[src/rtl/alu_pkg.sv]
// Opcode and flag-bit definitions shared by the ALU, its decoder and the result stage.
package alu_pkg;

    localparam logic [4:0] OP_ADD  = 5'd0;
    localparam logic [4:0] OP_ADDC = 5'd1;
    localparam logic [4:0] OP_SUB  = 5'd2;
    localparam logic [4:0] OP_SUBB = 5'd3;
    localparam logic [4:0] OP_MUL  = 5'd4;
    localparam logic [4:0] OP_FADD = 5'd5;
    localparam logic [4:0] OP_FSUB = 5'd6;
    localparam logic [4:0] OP_FMUL = 5'd7;
    localparam logic [4:0] OP_AND  = 5'd8;
    localparam logic [4:0] OP_OR   = 5'd9;
    localparam logic [4:0] OP_XOR  = 5'd10;
    localparam logic [4:0] OP_NAND = 5'd11;
    localparam logic [4:0] OP_NOR  = 5'd12;
    localparam logic [4:0] OP_XNOR = 5'd13;
    localparam logic [4:0] OP_NOT  = 5'd14;
    localparam logic [4:0] OP_NEG  = 5'd15;

    localparam logic [4:0] OP_LAST_LEGAL = 5'd15;

    localparam int FLAG_Z = 3;
    localparam int FLAG_N = 2;
    localparam int FLAG_C = 1;
    localparam int FLAG_V = 0;

    function automatic logic is_legal_op(input logic [4:0] op);
        return op <= OP_LAST_LEGAL;
    endfunction

endpackage

[src/rtl/result_fifo.sv]
// In-order FIFO with extra-MSB pointers; storage is not reset, read data reads 0 while empty.
module result_fifo #(
    parameter int DEPTH = 2,
    parameter int WIDTH = 40
) (
    input  logic             clk,
    input  logic             rst_n,
    input  logic             push,
    input  logic [WIDTH-1:0] wdata,
    input  logic             pop,
    output logic [WIDTH-1:0] rdata,
    output logic             full,
    output logic             empty
);

    localparam int AW = $clog2(DEPTH);
    localparam logic [AW:0] PTR_ONE = 1;

    logic [AW:0]      wr_ptr;
    logic [AW:0]      rd_ptr;
    logic [WIDTH-1:0] mem [DEPTH];
    logic             do_push;
    logic             do_pop;

    assign empty   = (wr_ptr == rd_ptr);
    assign full    = (wr_ptr[AW] != rd_ptr[AW]) && (wr_ptr[AW-1:0] == rd_ptr[AW-1:0]);
    // A full FIFO refuses the push even when the head leaves in the same cycle.
    assign do_push = push && !full;
    assign do_pop  = pop && !empty;
    assign rdata   = empty ? '0 : mem[rd_ptr[AW-1:0]];

    always_ff @(posedge clk or negedge rst_n) begin
        if (!rst_n) begin
            wr_ptr <= '0;
            rd_ptr <= '0;
        end else begin
            if (do_push) wr_ptr <= wr_ptr + PTR_ONE;
            if (do_pop)  rd_ptr <= rd_ptr + PTR_ONE;
        end
    end

    always_ff @(posedge clk) begin
        if (do_push) mem[wr_ptr[AW-1:0]] <= wdata;
    end

endmodule

[src/rtl/alu_result_stage.sv]
// ALU result stage: updates the Z/N/C/V flag register and queues results toward writeback.
module alu_result_stage
    import alu_pkg::*;
#(
    parameter int DEPTH  = 2,
    parameter int REG_AW = 4
) (
    input  logic              clk,
    input  logic              rst_n,
    input  logic              in_valid,
    output logic              in_ready,
    input  logic [4:0]        in_opcode,
    input  logic [31:0]       in_result,
    input  logic              in_carry,
    input  logic              in_ovf,
    input  logic [REG_AW-1:0] in_dest,
    output logic              out_valid,
    input  logic              out_ready,
    output logic [31:0]       out_result,
    output logic [REG_AW-1:0] out_dest,
    output logic [3:0]        out_flags,
    output logic [3:0]        flags,
    output logic              err_opcode
);

    localparam int EW = 32 + REG_AW + 4;

    logic [3:0]    flags_q;
    logic [3:0]    flags_next;
    logic          err_q;
    logic          full;
    logic          empty;
    logic          accept;
    logic          legal;
    logic          zr;
    logic          nr;
    logic [EW-1:0] wdata;
    logic [EW-1:0] rdata;

    assign in_ready = !full;
    assign accept   = in_valid && in_ready;
    assign legal    = is_legal_op(in_opcode);
    assign zr       = (in_result == 32'd0);
    assign nr       = in_result[31];

    always_comb begin
        flags_next = flags_q;
        case (in_opcode)
            OP_ADD, OP_ADDC, OP_SUB, OP_SUBB: begin
                flags_next[FLAG_Z] = zr;
                flags_next[FLAG_N] = nr;
                flags_next[FLAG_C] = in_carry;
                flags_next[FLAG_V] = in_ovf;
            end
            OP_MUL: begin
                flags_next[FLAG_Z] = zr;
                flags_next[FLAG_N] = nr;
                flags_next[FLAG_C] = 1'b0;
                flags_next[FLAG_V] = 1'b0;
            end
            // Float results: sign bit ignored for zero so +0 and -0 both set Z.
            OP_FADD, OP_FSUB, OP_FMUL: begin
                flags_next[FLAG_Z] = (in_result[30:0] == 31'd0);
                flags_next[FLAG_N] = nr;
            end
            OP_AND, OP_OR, OP_XOR, OP_NAND, OP_NOR, OP_XNOR, OP_NOT: begin
                flags_next[FLAG_Z] = zr;
                flags_next[FLAG_N] = nr;
            end
            OP_NEG: begin
                flags_next[FLAG_Z] = zr;
                flags_next[FLAG_N] = nr;
                flags_next[FLAG_C] = !zr;
                flags_next[FLAG_V] = (in_result == 32'h8000_0000);
            end
            default: flags_next = flags_q;
        endcase
    end

    always_ff @(posedge clk or negedge rst_n) begin
        if (!rst_n) begin
            flags_q <= 4'b0000;
            err_q   <= 1'b0;
        end else if (accept) begin
            if (legal) flags_q <= flags_next;
            else       err_q   <= 1'b1;
        end
    end

    assign wdata = {in_result, in_dest, flags_next};

    result_fifo #(
        .DEPTH (DEPTH),
        .WIDTH (EW)
    ) u_fifo (
        .clk   (clk),
        .rst_n (rst_n),
        .push  (accept && legal),
        .wdata (wdata),
        .pop   (out_ready),
        .rdata (rdata),
        .full  (full),
        .empty (empty)
    );

    assign out_valid  = !empty;
    assign out_result = rdata[EW-1 -: 32];
    assign out_dest   = rdata[4 +: REG_AW];
    assign out_flags  = rdata[3:0];
    assign flags      = flags_q;
    assign err_opcode = err_q;

endmodule

[config.mk]
export PLATFORM = asap7
export DESIGN_NAME = alu_result_stage
export DESIGN_NICKNAME = d
export VERILOG_FILES = /design/src/rtl/alu_pkg.sv /design/src/rtl/result_fifo.sv /design/src/rtl/alu_result_stage.sv
export SDC_FILE = /design/constraint.sdc
export NUM_CORES = 1
export LEC_CHECK = 0
export ABC_AREA = 1
export BUFFER_PORTS_ARGS = -buffer_cell BUFx2_ASAP7_75t_R
export CAP_MARGIN = 25
export CORE_UTILIZATION = 55
export CORNER = BC
export CTS_BUF_LIST = BUFx4_ASAP7_75t_R BUFx8_ASAP7_75t_R BUFx16f_ASAP7_75t_R
export DETAILED_ROUTE_END_ITERATION = 8
export PLACE_DENSITY_LB_ADDON = 0.2
export SETUP_SLACK_MARGIN = 20.0
export SYNTH_ARGS = -nofsm -noshare
export SYNTH_HDL_FRONTEND = slang
export SYNTH_SLANG_ARGS = --single-unit
export TNS_END_PERCENT = 20
[constraint.sdc]
# times in ps, capacitances in fF
create_clock -name clk -period 230 [get_ports clk]
set_input_delay 11.5 -clock clk [delete_from_list [all_inputs] [get_ports clk]]
set_output_delay 11.5 -clock clk [all_outputs]
set_load 0.5 [all_outputs]
==> run_results.csv, run 1 <==
group,metric,value,unit
worst_setup_path,path_cells,"BUFx3 -> BUFx16f -> NOR2x1 -> AO21x1 -> AND2x2 -> BUFx2",
worst_setup_path,critical_path.max_fanout,41,
die,io_pins,94,
grt,grt_max_degree,43,
clock_tree,htree_levels,3,
worst_setup_path,r2r_end,"u_fifo.mem[0][23]",
run,cap_violations,0,
synthesis,syn_area,64.9,um^2
worst_setup_path,crit_arrival,207,ps
finish,nets,803,
die,die_w,12.9,um
clock_tree,path_clk_slew,21,ps
pwr,ir_drop,0.0182,V
hold_path,min_path_type,"input pin to flop",
placed_design,gp_congestion,0.528,
worst_setup_path,worstSetupEndpointType,"output pin",
pwr,finalPower,3.81,mW
route,m4_length,137,um
die,initial_core_util,57.1,%
clock_tree,cts-root-buf,"BUFx4",
timing,slew_violations,0,
synthesis,seq_area_frac_synth,41.2,%
die,rows,39,
worst_setup_path,endpoint,"out_result[25]",
timing,slew_headroom,68.5,%
route,m2_length,519,um
pwr,leakage,51.9,nW
route,vias,5278,
worst_setup_path,reg2reg_from,"u_fifo.rd_ptr[0]",
worst_setup_path,r2r_slack,12,ps
timing,hold_violations,0,
grt,grt_pass1_wl,2.31,mm
timing,post-route-period-util,94.9,%
finish,layout_commonest_cell,"BUFx2",
finish,utilization,75.1,%
clock_tree,cts_buffers,9,
clock_tree,cts_tree,"built",
worst_setup_path,crit_start,"u_fifo.rd_ptr[0]",
die,dieArea,165,um^2
synthesis,syn-mean-instance-area,0.120,um^2
synthesis,yosysUniqueCellTypes,25,
worst_setup_path,reg2reg_depth,8,
timing,period_needed,218,ps
synthesis,synthCells,539,
placed_design,dpl.hpwl,878,um
route,post_drt_wl_per_cell,1.74,um
timing,worstMarginPinSlew,101,ps
route,wl,1.46,mm
finish,antenna_cells,0,
synthesis,yosys_warnings,1,
timing,tns,0,ps
placed_design,port_buffers,93,
clock_tree,insertion_delay,49,ps
worst_setup_path,cp-start-kind,"flop",
worst_setup_path,critPathRequiredTime,219,ps
route,via_per_inst,6.29,
worst_setup_path,slowest_delay,45,ps
route,dr.first_iter.drc_count,86,
timing,setup_viol,0,
clock_tree,numClockSinks,89,
worst_setup_path,worst-setup-path-type,"flop to output pin",
clock_tree,clockBufferDepth,2,
route,route.antenna.remaining_nets,0,
finish,area_growth,31.6,%
worst_setup_path,slowest_stage,"DFFASRHQNx1",
synthesis,ys_ff_latch,89,
timing,fin_skew,2.93,ps
timing,rsz0062_at_grt,"yes",
timing,fmax,4580,MHz
grt,grt-ovfl-total,0,
grt,grt_pass1_vias,5107,
grt,track_usage,10.8,%
finish,final_cell_mix,"205 x BUFx2, 118 x AO21x1, 102 x NOR2x1",
run_status,status,"finished, final reports clean",
die,dieHeight,12.9,um
route,drc,0,
pwr,p_per_area,44600,nW/um^2
die,fp.coreArea,114,um^2
finish,final_layout_size_suffix_gt1_share,40.9,%
route,dr_wl_m3,741,um
route,first_pass_iters,4,
[how the worst min path moves through the flow]
stage                              from                 to  slack, ps  cells after the start
after floorplan                   rst_n         err_opcode         -5                      0
after global placement            rst_n           flags[1]         16                      1
after detailed placement          rst_n           flags[1]         16                      1
after CTS                 in_result[15]  u_fifo.mem[1][23]       0.03                      4
after global routing       in_result[5]  u_fifo.mem[0][13]      0.004                      4
final                      in_result[5]  u_fifo.mem[0][13]          2                      4
[area by class of cell]
cell class                      instances  area (um^2)
Sequential cell                        89         26.7
Tap cell                               78         2.27
Clock inverter                          4        0.408
Timing Repair Buffer                  233         18.3
Multi-Input combinational cell        358         32.9
Inverter                               56         2.51
Clock buffer                           12         1.88
Tie cell                                9        0.394
Fill cell                             597         28.3
[timing repair]
item                                    4_1_cts  5_1_grt
hold endpoints to repair                     94       16
cloned                                        2        1
pin swaps                                     2        0
setup buffers                                 6        6
resized for setup                            16        7
hold buffers                                 96       16
endpoints found under the setup margin       77      112
[worst max-delay path, delay by kind of cell, from the launching register on]
kind | cells | cell delay (ps)
buf+inv | 3 | 53
flops | 1 | 45
simple gates | 2 | 29
compound gates | 1 | 18
[per-layer routing]
| metal | part of all wire, % | GRT usage [%] |
|---|---|---|
| M7 | 0 | 0 |
| M6 | 0 | 0 |
| M5 | 3.9 | 3.64 |
| M4 | 9.4 | 3.43 |
| M3 | 51 | 22.5 |
| M2 | 36 | 22.9 |
[sequential cells by signal (all words and copies together) (netlist names)]
name           flops
flags              4
u_fifo.mem        80
err_opcode         1
u_fifo.wr_ptr      2
u_fifo.rd_ptr      2
[report_power, final]
group          switching [mW]  leakage [nW]  internal [mW]
combinational           0.930          36.3           1.16
sequential              0.167          13.6           1.09
clock                   0.230          1.99          0.225
[kinds of logic (layout without fill, tap and decap cells)]
group                     count (synthesis)  after routing  share of synthesized area, %
DFF                                      89             89                          41.2
AOI/OAI and AO/OA                       135            135                          18.9
other                                     1              9                        0.0674
xor gates and xnor gates                  6              6                          1.50
and+or+nand+nor                         217            217                          29.9
buffers and inverters                    91            305                          8.38
[cells in the mapped netlist]
cell         count  area share, %
AO21x1         118             16
NOR2x1         102             14
DFFHQNx1        80             36
INVx1           55            3.7
AND2x2          49            6.6
AND3x1          36            4.9
BUFx2           29            3.3
NAND2x1         20            2.7
DFFASRHQNx1      9            5.3
OAI21x1          8            1.4
AOI21x1          7            1.3
BUFx6f           5            1.1
XOR2x2           4           0.99
NAND2x2          2           0.45
NAND3x1          2           0.49
NOR3x1           2           0.49
OA21x2           2           0.31
OR4x1            2           0.31
AND4x1           1           0.16
BUFx3            1           0.13
INVx5            1           0.16
OR3x1            1           0.13
TIEHIx1          1          0.067
XNOR2x1          1           0.27
XNOR2x2          1           0.25
[metrics by stage]
step	setup slack [ps]	hold WS, ps	instance area [um^2]	cells
final	11.6	1.63	85.4	839
after global routing	3.94	0.00369	85.4	839
after CTS	12.5	0.0284	83.4	816
after detailed placement	12.3	16.4	72.9	696
after global placement	15.2	16.5	72.9	696
after floorplan	32.4	-5.40	65.3	547
(Power assumes the default switching activity.)
==> run 2, diff against run 1 <==
Settings changed: SYNTH_HIERARCHICAL from default to 1, SYNTH_MINIMUM_KEEP_SIZE from default to 0.
==> run_results.csv, run 2 <==
group,metric,value,unit
timing,fin_skew,2.88,ps
synthesis,synth_top_area_share,25.9,%
finish,antenna_cells,0,
synthesis,ys_ff_latch,89,
timing,tns,-920,ps
synthesis,syn_area,90.2,um^2
worst_setup_path,critical_path_buf_inv_count,4,
finish,layout_commonest_cell,"BUFx2",
clock_tree,cts-root-buf,"BUFx4",
worst_setup_path,crit_family,"buffers and inverters",
synthesis,synthAdderAreaFrac,0,%
finish,final_layout_size_suffix_gt1_share,47.6,%
worst_setup_path,critical_path.max_fanout,32,
route,first_pass_iters,3,
worst_setup_path,slowest_stage,"DFFASRHQNx1",
synthesis,yosys_warnings,33,
run_status,failed_checks,"setup timing",
worst_setup_path,slowest_delay,52,ps
run,cap_violations,0,
worst_setup_path,reg2reg_from,"u_fifo/rd_ptr[0]",
timing,fmax,4030,MHz
synthesis,synthArstFlopShare,10.1,%
route,dr.first_iter.drc_count,69,
die,dieHeight,14.8,um
synthesis,ys.flop_type,"DFFHQNx1",
clock_tree,clockBufferDepth,2,
synthesis,synth_common_cells,"95 x INVx1, 88 x OAI21x1, 86 x NAND2x2, 81 x NAND3x1, 80 x DFFHQNx1",
synthesis,seq_area_frac_synth,29.7,%
synthesis,yosysTopAreaCell,"DFFHQNx1",
grt,grt_pass1_wl,2.93,mm
synthesis,syn-mean-instance-area,0.131,um^2
worst_setup_path,critPathRequiredTime,277,ps
synthesis,synthSimpleGateAreaFrac,41.9,%
timing,worstMarginPinSlew,159,ps
synthesis,synth-xor-area-share,1.44,%
grt,grt_max_degree,42,
die,initial_core_util,55.8,%
route,drc,0,
die,rows,47,
route,vias,6226,
worst_setup_path,path_cells,"BUFx3 -> XOR2x2 -> NOR2x1 -> INVx2 -> AND3x4 -> BUFx3 -> OAI21x1 -> BUFx10 -> OAI21x1 -> NAND2x2",
timing,setup_slack,-18.1,ps
worst_setup_path,crit_start,"u_fifo/rd_ptr[0]",
die,io_pins,94,
route,wl,1.82,mm
synthesis,synthTopCellsByArea,"DFFHQNx1 26%, NAND3x1 14%, NAND2x2 14%",
worst_setup_path,endpoint,"u_fifo/mem[1][29]",
finish,largest_reg_flops,80,
finish,instances_no_fill,987,
worst_setup_path,worstSetupEndpointType,"flop",
die,fp.coreArea,162,um^2
route,via_per_inst,6.31,
die,dieArea,219,um^2
timing,slew_headroom,50.2,%
placed_design,gp_congestion,0.529,
timing,period_needed,248,ps
timing,post-route-period-util,108,%
route,route.antenna.remaining_nets,0,
clock_tree,insertion_delay,48,ps
timing,rsz0062_at_grt,"yes",
grt,grt-ovfl-total,0,
worst_setup_path,r2r_end,"u_fifo/mem[1][29]",
worst_setup_path,r2r_slack,-18,ps
finish,nets,935,
route,post_drt_wl_per_cell,1.84,um
synthesis,synth_comb_area_leader,"simple AND/OR/NAND/NOR gates",
route,dr_wl_m3,964,um
worst_setup_path,reg2reg_depth,10,
pwr,finalPower,5.11,mW
pwr,leakage,76.1,nW
clock_tree,cts_buffers,9,
placed_design,port_buffers,93,
worst_setup_path,cp-start-kind,"flop",
die,die_w,14.8,um
finish,area_growth,28.5,%
worst_setup_path,cp.depth,10,
route,m2_length,664,um
clock_tree,cts_tree,"built",
timing,whs,2.35,ps
synthesis,synthMostInstantiatedCell,"INVx1",
clock_tree,htree_levels,3,
finish,seq_area,26.7,um^2
finish,final.fill_count,774,
timing,setup_viol,117,
grt,track_usage,10.6,%
run_status,status,"complete, but fails checks",
finish,final_cell_mix,"153 x BUFx2, 91 x INVx1, 88 x OAI21x1",
pwr,p_per_area,44200,nW/um^2
placed_design,dp.cells,855,
placed_design,dpl.hpwl,1.07,mm
grt,grt_pass1_vias,6290,
hold_path,min_path_type,"input pin to flop",
synthesis,synth_compound_area_share,16.5,%
worst_setup_path,crit_arrival,295,ps
pwr,ir_drop,0.0145,V
clock_tree,numClockSinks,89,
synthesis,synthCells,686,
worst_setup_path,worst-setup-path-type,"flop to flop",
finish,multi_input_area,58.0,um^2
route,m4_length,122,um
timing,slew_violations,0,
synthesis,yosysUniqueCellTypes,30,
timing,hold_violations,0,
clock_tree,path_clk_slew,19,ps
[run 2: cell types whose count changed in the layout (fill, tap and decap cells not counted), moves of 18 or more]
cell     delta
NAND2x2    +83
OAI21x1    +80
AO21x1     -74
NAND3x1    +61
BUFx2      -52
NOR2x1     -39
INVx1      +36
AND3x1     -34
AND2x4     +28
AND2x2     -27
BUFx3      +26
NAND3x2    +18
[run 2: per-layer routing]
metal | vias up | GRT usage [%] | share of wire, %
M7 | - | 0 | 0
M2 | 3393 | 22.6 | 37
M3 | 250 | 22.9 | 53
M1 | 2514 | - | -
M6 | 0 | 0 | 0
M4 | 69 | 2.36 | 6.7
M5 | 0 | 3.36 | 3.6
[run 2: kinds of logic after synthesis]
family | after synthesis
other cells | 2
simple gates | 301
flops | 89
compound gates | 139
buf+inv | 147
xor+xnor | 8
[run 2: how the worst min path moves through the flow]
stage                     cells past startpoint                end     startpoint  slack, ps
after global placement                        1         err_opcode          rst_n         16
after floorplan                               0         err_opcode          rst_n         -5
final                                         4  u_fifo/mem[0][39]  in_result[31]          2
after detailed placement                      1         err_opcode          rst_n         16
after global routing                          4  u_fifo/mem[0][39]  in_result[31]        0.8
after CTS                                     4  u_fifo/mem[1][39]  in_result[31]          1
[run 2: cell type report]
type	count	area share, %
Clock buffer	13	1.21
Clock inverter	3	0.176
Inverter	99	3.91
Multi-Input combinational cell	448	50.0
Sequential cell	89	23.1
Tap cell	94	2.37
Tie cell	9	0.340
Timing Repair Buffer	232	18.9
[run 2: tightest hold or removal path, delay by kind of cell]
kind                   cells  cell delay (ps)
and+or+nand+nor            2               22
buffers and inverters      2               28
[run 2: through the flow]
stage	worst slack (ps)	utilization (%)	cell area [um^2]
after global placement	-7.96	60.9	98.5
after global routing	-17.8	71.6	116
after floorplan	-0.763	-	91.2
final	-18.1	71.6	116
after CTS	-7.49	70.4	114
after detailed placement	-11.0	60.9	98.5
[run 2: repair_timing]
item                                   in CTS  in global routing
pin swaps                                  32                  8
gates cloned                               12                  1
setup endpoints to repair                 123                127
endpoints found under the hold margin      87                  0
setup buffers                              13                  5
resized for setup                         107                 14
hold buffers                               85                  0
[run 2: where the power goes]
part	switching, mW	internal (mW)
sequential	0.143	1.07
clock	0.200	0.150
combinational	1.89	1.66
==> run 3, diff against run 2 <==
Settings changed: ABC_AREA 1 to default, CTS_BUF_LIST BUFx4_ASAP7_75t_R BUFx8_ASAP7_75t_R BUFx16f_ASAP7_75t_R to BUFx4_ASAP7_75t_R.
==> run_results.csv, run 3 <==
group,metric,value,unit
timing,setup_viol,1,
pwr,leakage,48.7,nW
clock_tree,clockBufferDepth,2,
placed_design,port_buffers,93,
route,wl,1.57,mm
finish,final_cell_mix,"194 x BUFx2, 83 x NAND2x1, 80 x DFFHQNx1",
finish,multi_input_area,33.5,um^2
synthesis,synthTopCellsByArea,"DFFHQNx1 34%, NAND2x1 11%, OAI22x1 8.6%",
finish,antenna_cells,0,
clock_tree,cts_tree,"built",
synthesis,syn-mean-instance-area,0.136,um^2
die,io_pins,94,
timing,rsz0062_at_grt,"yes",
route,dr.first_iter.drc_count,107,
finish,postLayoutCellArea,84.7,um^2
run,cap_violations,0,
timing,post-route-period-util,100,%
clock_tree,path_clk_slew,19,ps
timing,hold_violations,0,
placed_design,placed_cell_area,75.0,um^2
placed_design,gp_congestion,0.548,
route,m4_length,160,um
hold_path,worstHoldEndpoint,"flags[3]",
finish,seq_area,26.7,um^2
hold_path,hp-start,"in_opcode[4]",
pwr,seqPwrFrac,33.3,%
synthesis,synth_common_cells,"83 x NAND2x1, 80 x DFFHQNx1, 57 x INVx1, 41 x AND3x1, 41 x OA211x2",
synthesis,synthArstFlopShare,10.1,%
grt,grt_pass1_vias,5106,
clock_tree,insertion_delay,48,ps
grt,grt-ovfl-total,0,
die,rows,40,
synthesis,syn_area,67.8,um^2
hold_path,min_path_type,"input pin to flop",
run_status,failed_checks,"setup timing",
clock_tree,cts-root-buf,"BUFx4",
synthesis,seq_area_frac_synth,39.4,%
finish,utilization,70.8,%
finish,final_layout_size_suffix_gt1_share,48.9,%
synthesis,synth_top_area_share,34.4,%
finish,largest_reg_flops,80,
worst_setup_path,cp-start-kind,"flop",
route,drc,0,
timing,whs,1.30,ps
timing,fmax,4340,MHz
route,post_drt_wl_per_cell,2.01,um
synthesis,yosysUniqueCellTypes,31,
synthesis,yosysTopAreaCell,"DFFHQNx1",
timing,slew_violations,0,
finish,area_growth,24.9,%
worst_setup_path,worstSetupEndpointType,"flop",
die,dieHeight,13.1,um
synthesis,synthCells,498,
route,dr_wl_m3,764,um
pwr,p_int,2.43,mW
synthesis,ys.flop_type,"DFFHQNx1",
grt,track_usage,11.1,%
route,via_per_inst,7.17,
route,m2_length,590,um
pwr,switching_share,37.5,%
route,first_pass_iters,4,
synthesis,ys_ff_latch,89,
pwr,p_per_area,45900,nW/um^2
grt,grt_max_degree,88,
route,route.antenna.remaining_nets,0,
pwr,p_sw,1.46,mW
finish,final.fill_count,598,
worst_setup_path,critical_path.max_fanout,32,
pwr,ir_drop,0.0218,V
hold_path,hold_depth,4,
worst_setup_path,crit_arrival,265,ps
die,die_w,13.1,um
grt,grt_pass1_wl,2.43,mm
worst_setup_path,critPathRequiredTime,264,ps
placed_design,dpl.hpwl,999,um
pwr,finalPower,3.88,mW
worst_setup_path,worst-setup-path-type,"flop to flop",
timing,slew_headroom,74.3,%
die,fp.coreArea,120,um^2
worst_setup_path,r2r_end,"u_fifo/mem[0][9]",
timing,tns,-0.381,ps
finish,nets,741,
die,initial_core_util,56.7,%
timing,worstMarginPinSlew,82.3,ps
die,dieArea,172,um^2
route,vias,5589,
clock_tree,htree_levels,3,
clock_tree,numClockSinks,89,
worst_setup_path,reg2reg_depth,8,
run_status,status,"complete, but fails checks",
timing,setup_slack,-0.381,ps
timing,fin_skew,3.15,ps
pwr,power_frac_comb,58.5,%
synthesis,synthMostInstantiatedCell,"NAND2x1",
worst_setup_path,r2r_slack,-0.4,ps
clock_tree,cts_buffers,9,
pwr,pwr-share-clk,8.2,%
finish,layout_commonest_cell,"BUFx2",
synthesis,yosys_warnings,33,
worst_setup_path,reg2reg_from,"u_fifo/rd_ptr[0]",
timing,period_needed,230,ps
## run 3: cell types whose count changed in the layout (fill, tap and decap cells not counted), moves of 39 or more
| cell | change |
|---|---|
| AND3x1 | +40 |
| AO22x2 | +39 |
| BUFx2 | +41 |
| NAND2x1 | +74 |
| NAND2x2 | -86 |
| NAND3x1 | -63 |
| NOR2x1 | -62 |
| OA211x2 | +41 |
| OAI21x1 | -82 |
| OAI22x1 | +40 |
## run 3: metal layers
metal / share of wire (%) / track usage (%) / vias up
M4: 10 / 3.22 / 65
M3: 49 / 22.2 / 373
M6: 0 / 0 / 0
M1: - / - / 2116
M5: 3.4 / 3.35 / 0
M2: 38 / 25.6 / 3035
M7: 0 / 0 / -
## run 3: logic make-up after synthesis
logic type	Yosys count	share of synthesized area, %
AND/OR/NAND/NOR	155	20.5
other	2	0.129
XOR/XNOR	3	0.774
AO/OA/AOI/OAI	144	28.0
buffers and inverters	105	11.1
flip-flops	89	39.4
## run 3: layout make-up
| class | instances | area share (%) |
|---|---|---|
| clock buffer | 11 | 1.33 |
| clock inverter | 5 | 0.362 |
| inverter | 59 | 3.12 |
| multi-input combinational | 302 | 39.6 |
| sequential | 89 | 31.6 |
| tap | 80 | 2.76 |
| tie | 9 | 0.465 |
| timing repair buffer | 224 | 20.8 |
## run 3: repair_timing
item                                   CTS  global route
cloned                                   0             2
endpoints found under the hold margin   88             6
gates resized for setup                  3             4
setup endpoints to repair              110           124
hold buffers                            95             6
pin swaps                                2             0
setup buffers                            5             0
## run 3: power groups by stage
stage	Clock [mW]	Combinational, mW	Sequential, mW
floorplan	0	1.69	1.30
global placement	0	2.13	1.31
detailed placement	0	2.15	1.32
CTS	0.320	2.24	1.29
global route	0.339	2.37	1.30
finish	0.318	2.27	1.29
## run 3: worst max path at each step
stage | endpoint | cells past startpoint | startpoint | slack, ps
detailed placement | u_fifo/mem[0][26] | 8 | u_fifo/rd_ptr[0] | 9
finish | u_fifo/mem[0][9] | 8 | u_fifo/rd_ptr[0] | -0.4
global route | out_result[20] | 6 | u_fifo/rd_ptr[1] | 0.3
floorplan | u_fifo/mem[0][0] | 10 | u_fifo/rd_ptr[1] | -17
global placement | u_fifo/mem[0][38] | 8 | u_fifo/rd_ptr[0] | 14
CTS | out_result[29] | 6 | u_fifo/rd_ptr[1] | 8
## run 3: through the flow
| stage | setup slack (ps) | std cells |
|---|---|---|
| floorplan | -17.2 | 505 |
| global placement | 13.5 | 655 |
| detailed placement | 9.12 | 655 |
| CTS | 7.95 | 771 |
| global route | 0.251 | 779 |
| finish | -0.381 | 779 |
## run 3: critical path, cell delays in order, from the launching register on
cell and delay (ps):
DFFASRHQNx1 55, XNOR2x1 26, AND2x2 21, OR3x2 28
INVx3 9, AND2x4 16, BUFx10 22, NAND2x1 12
OAI22x1 12
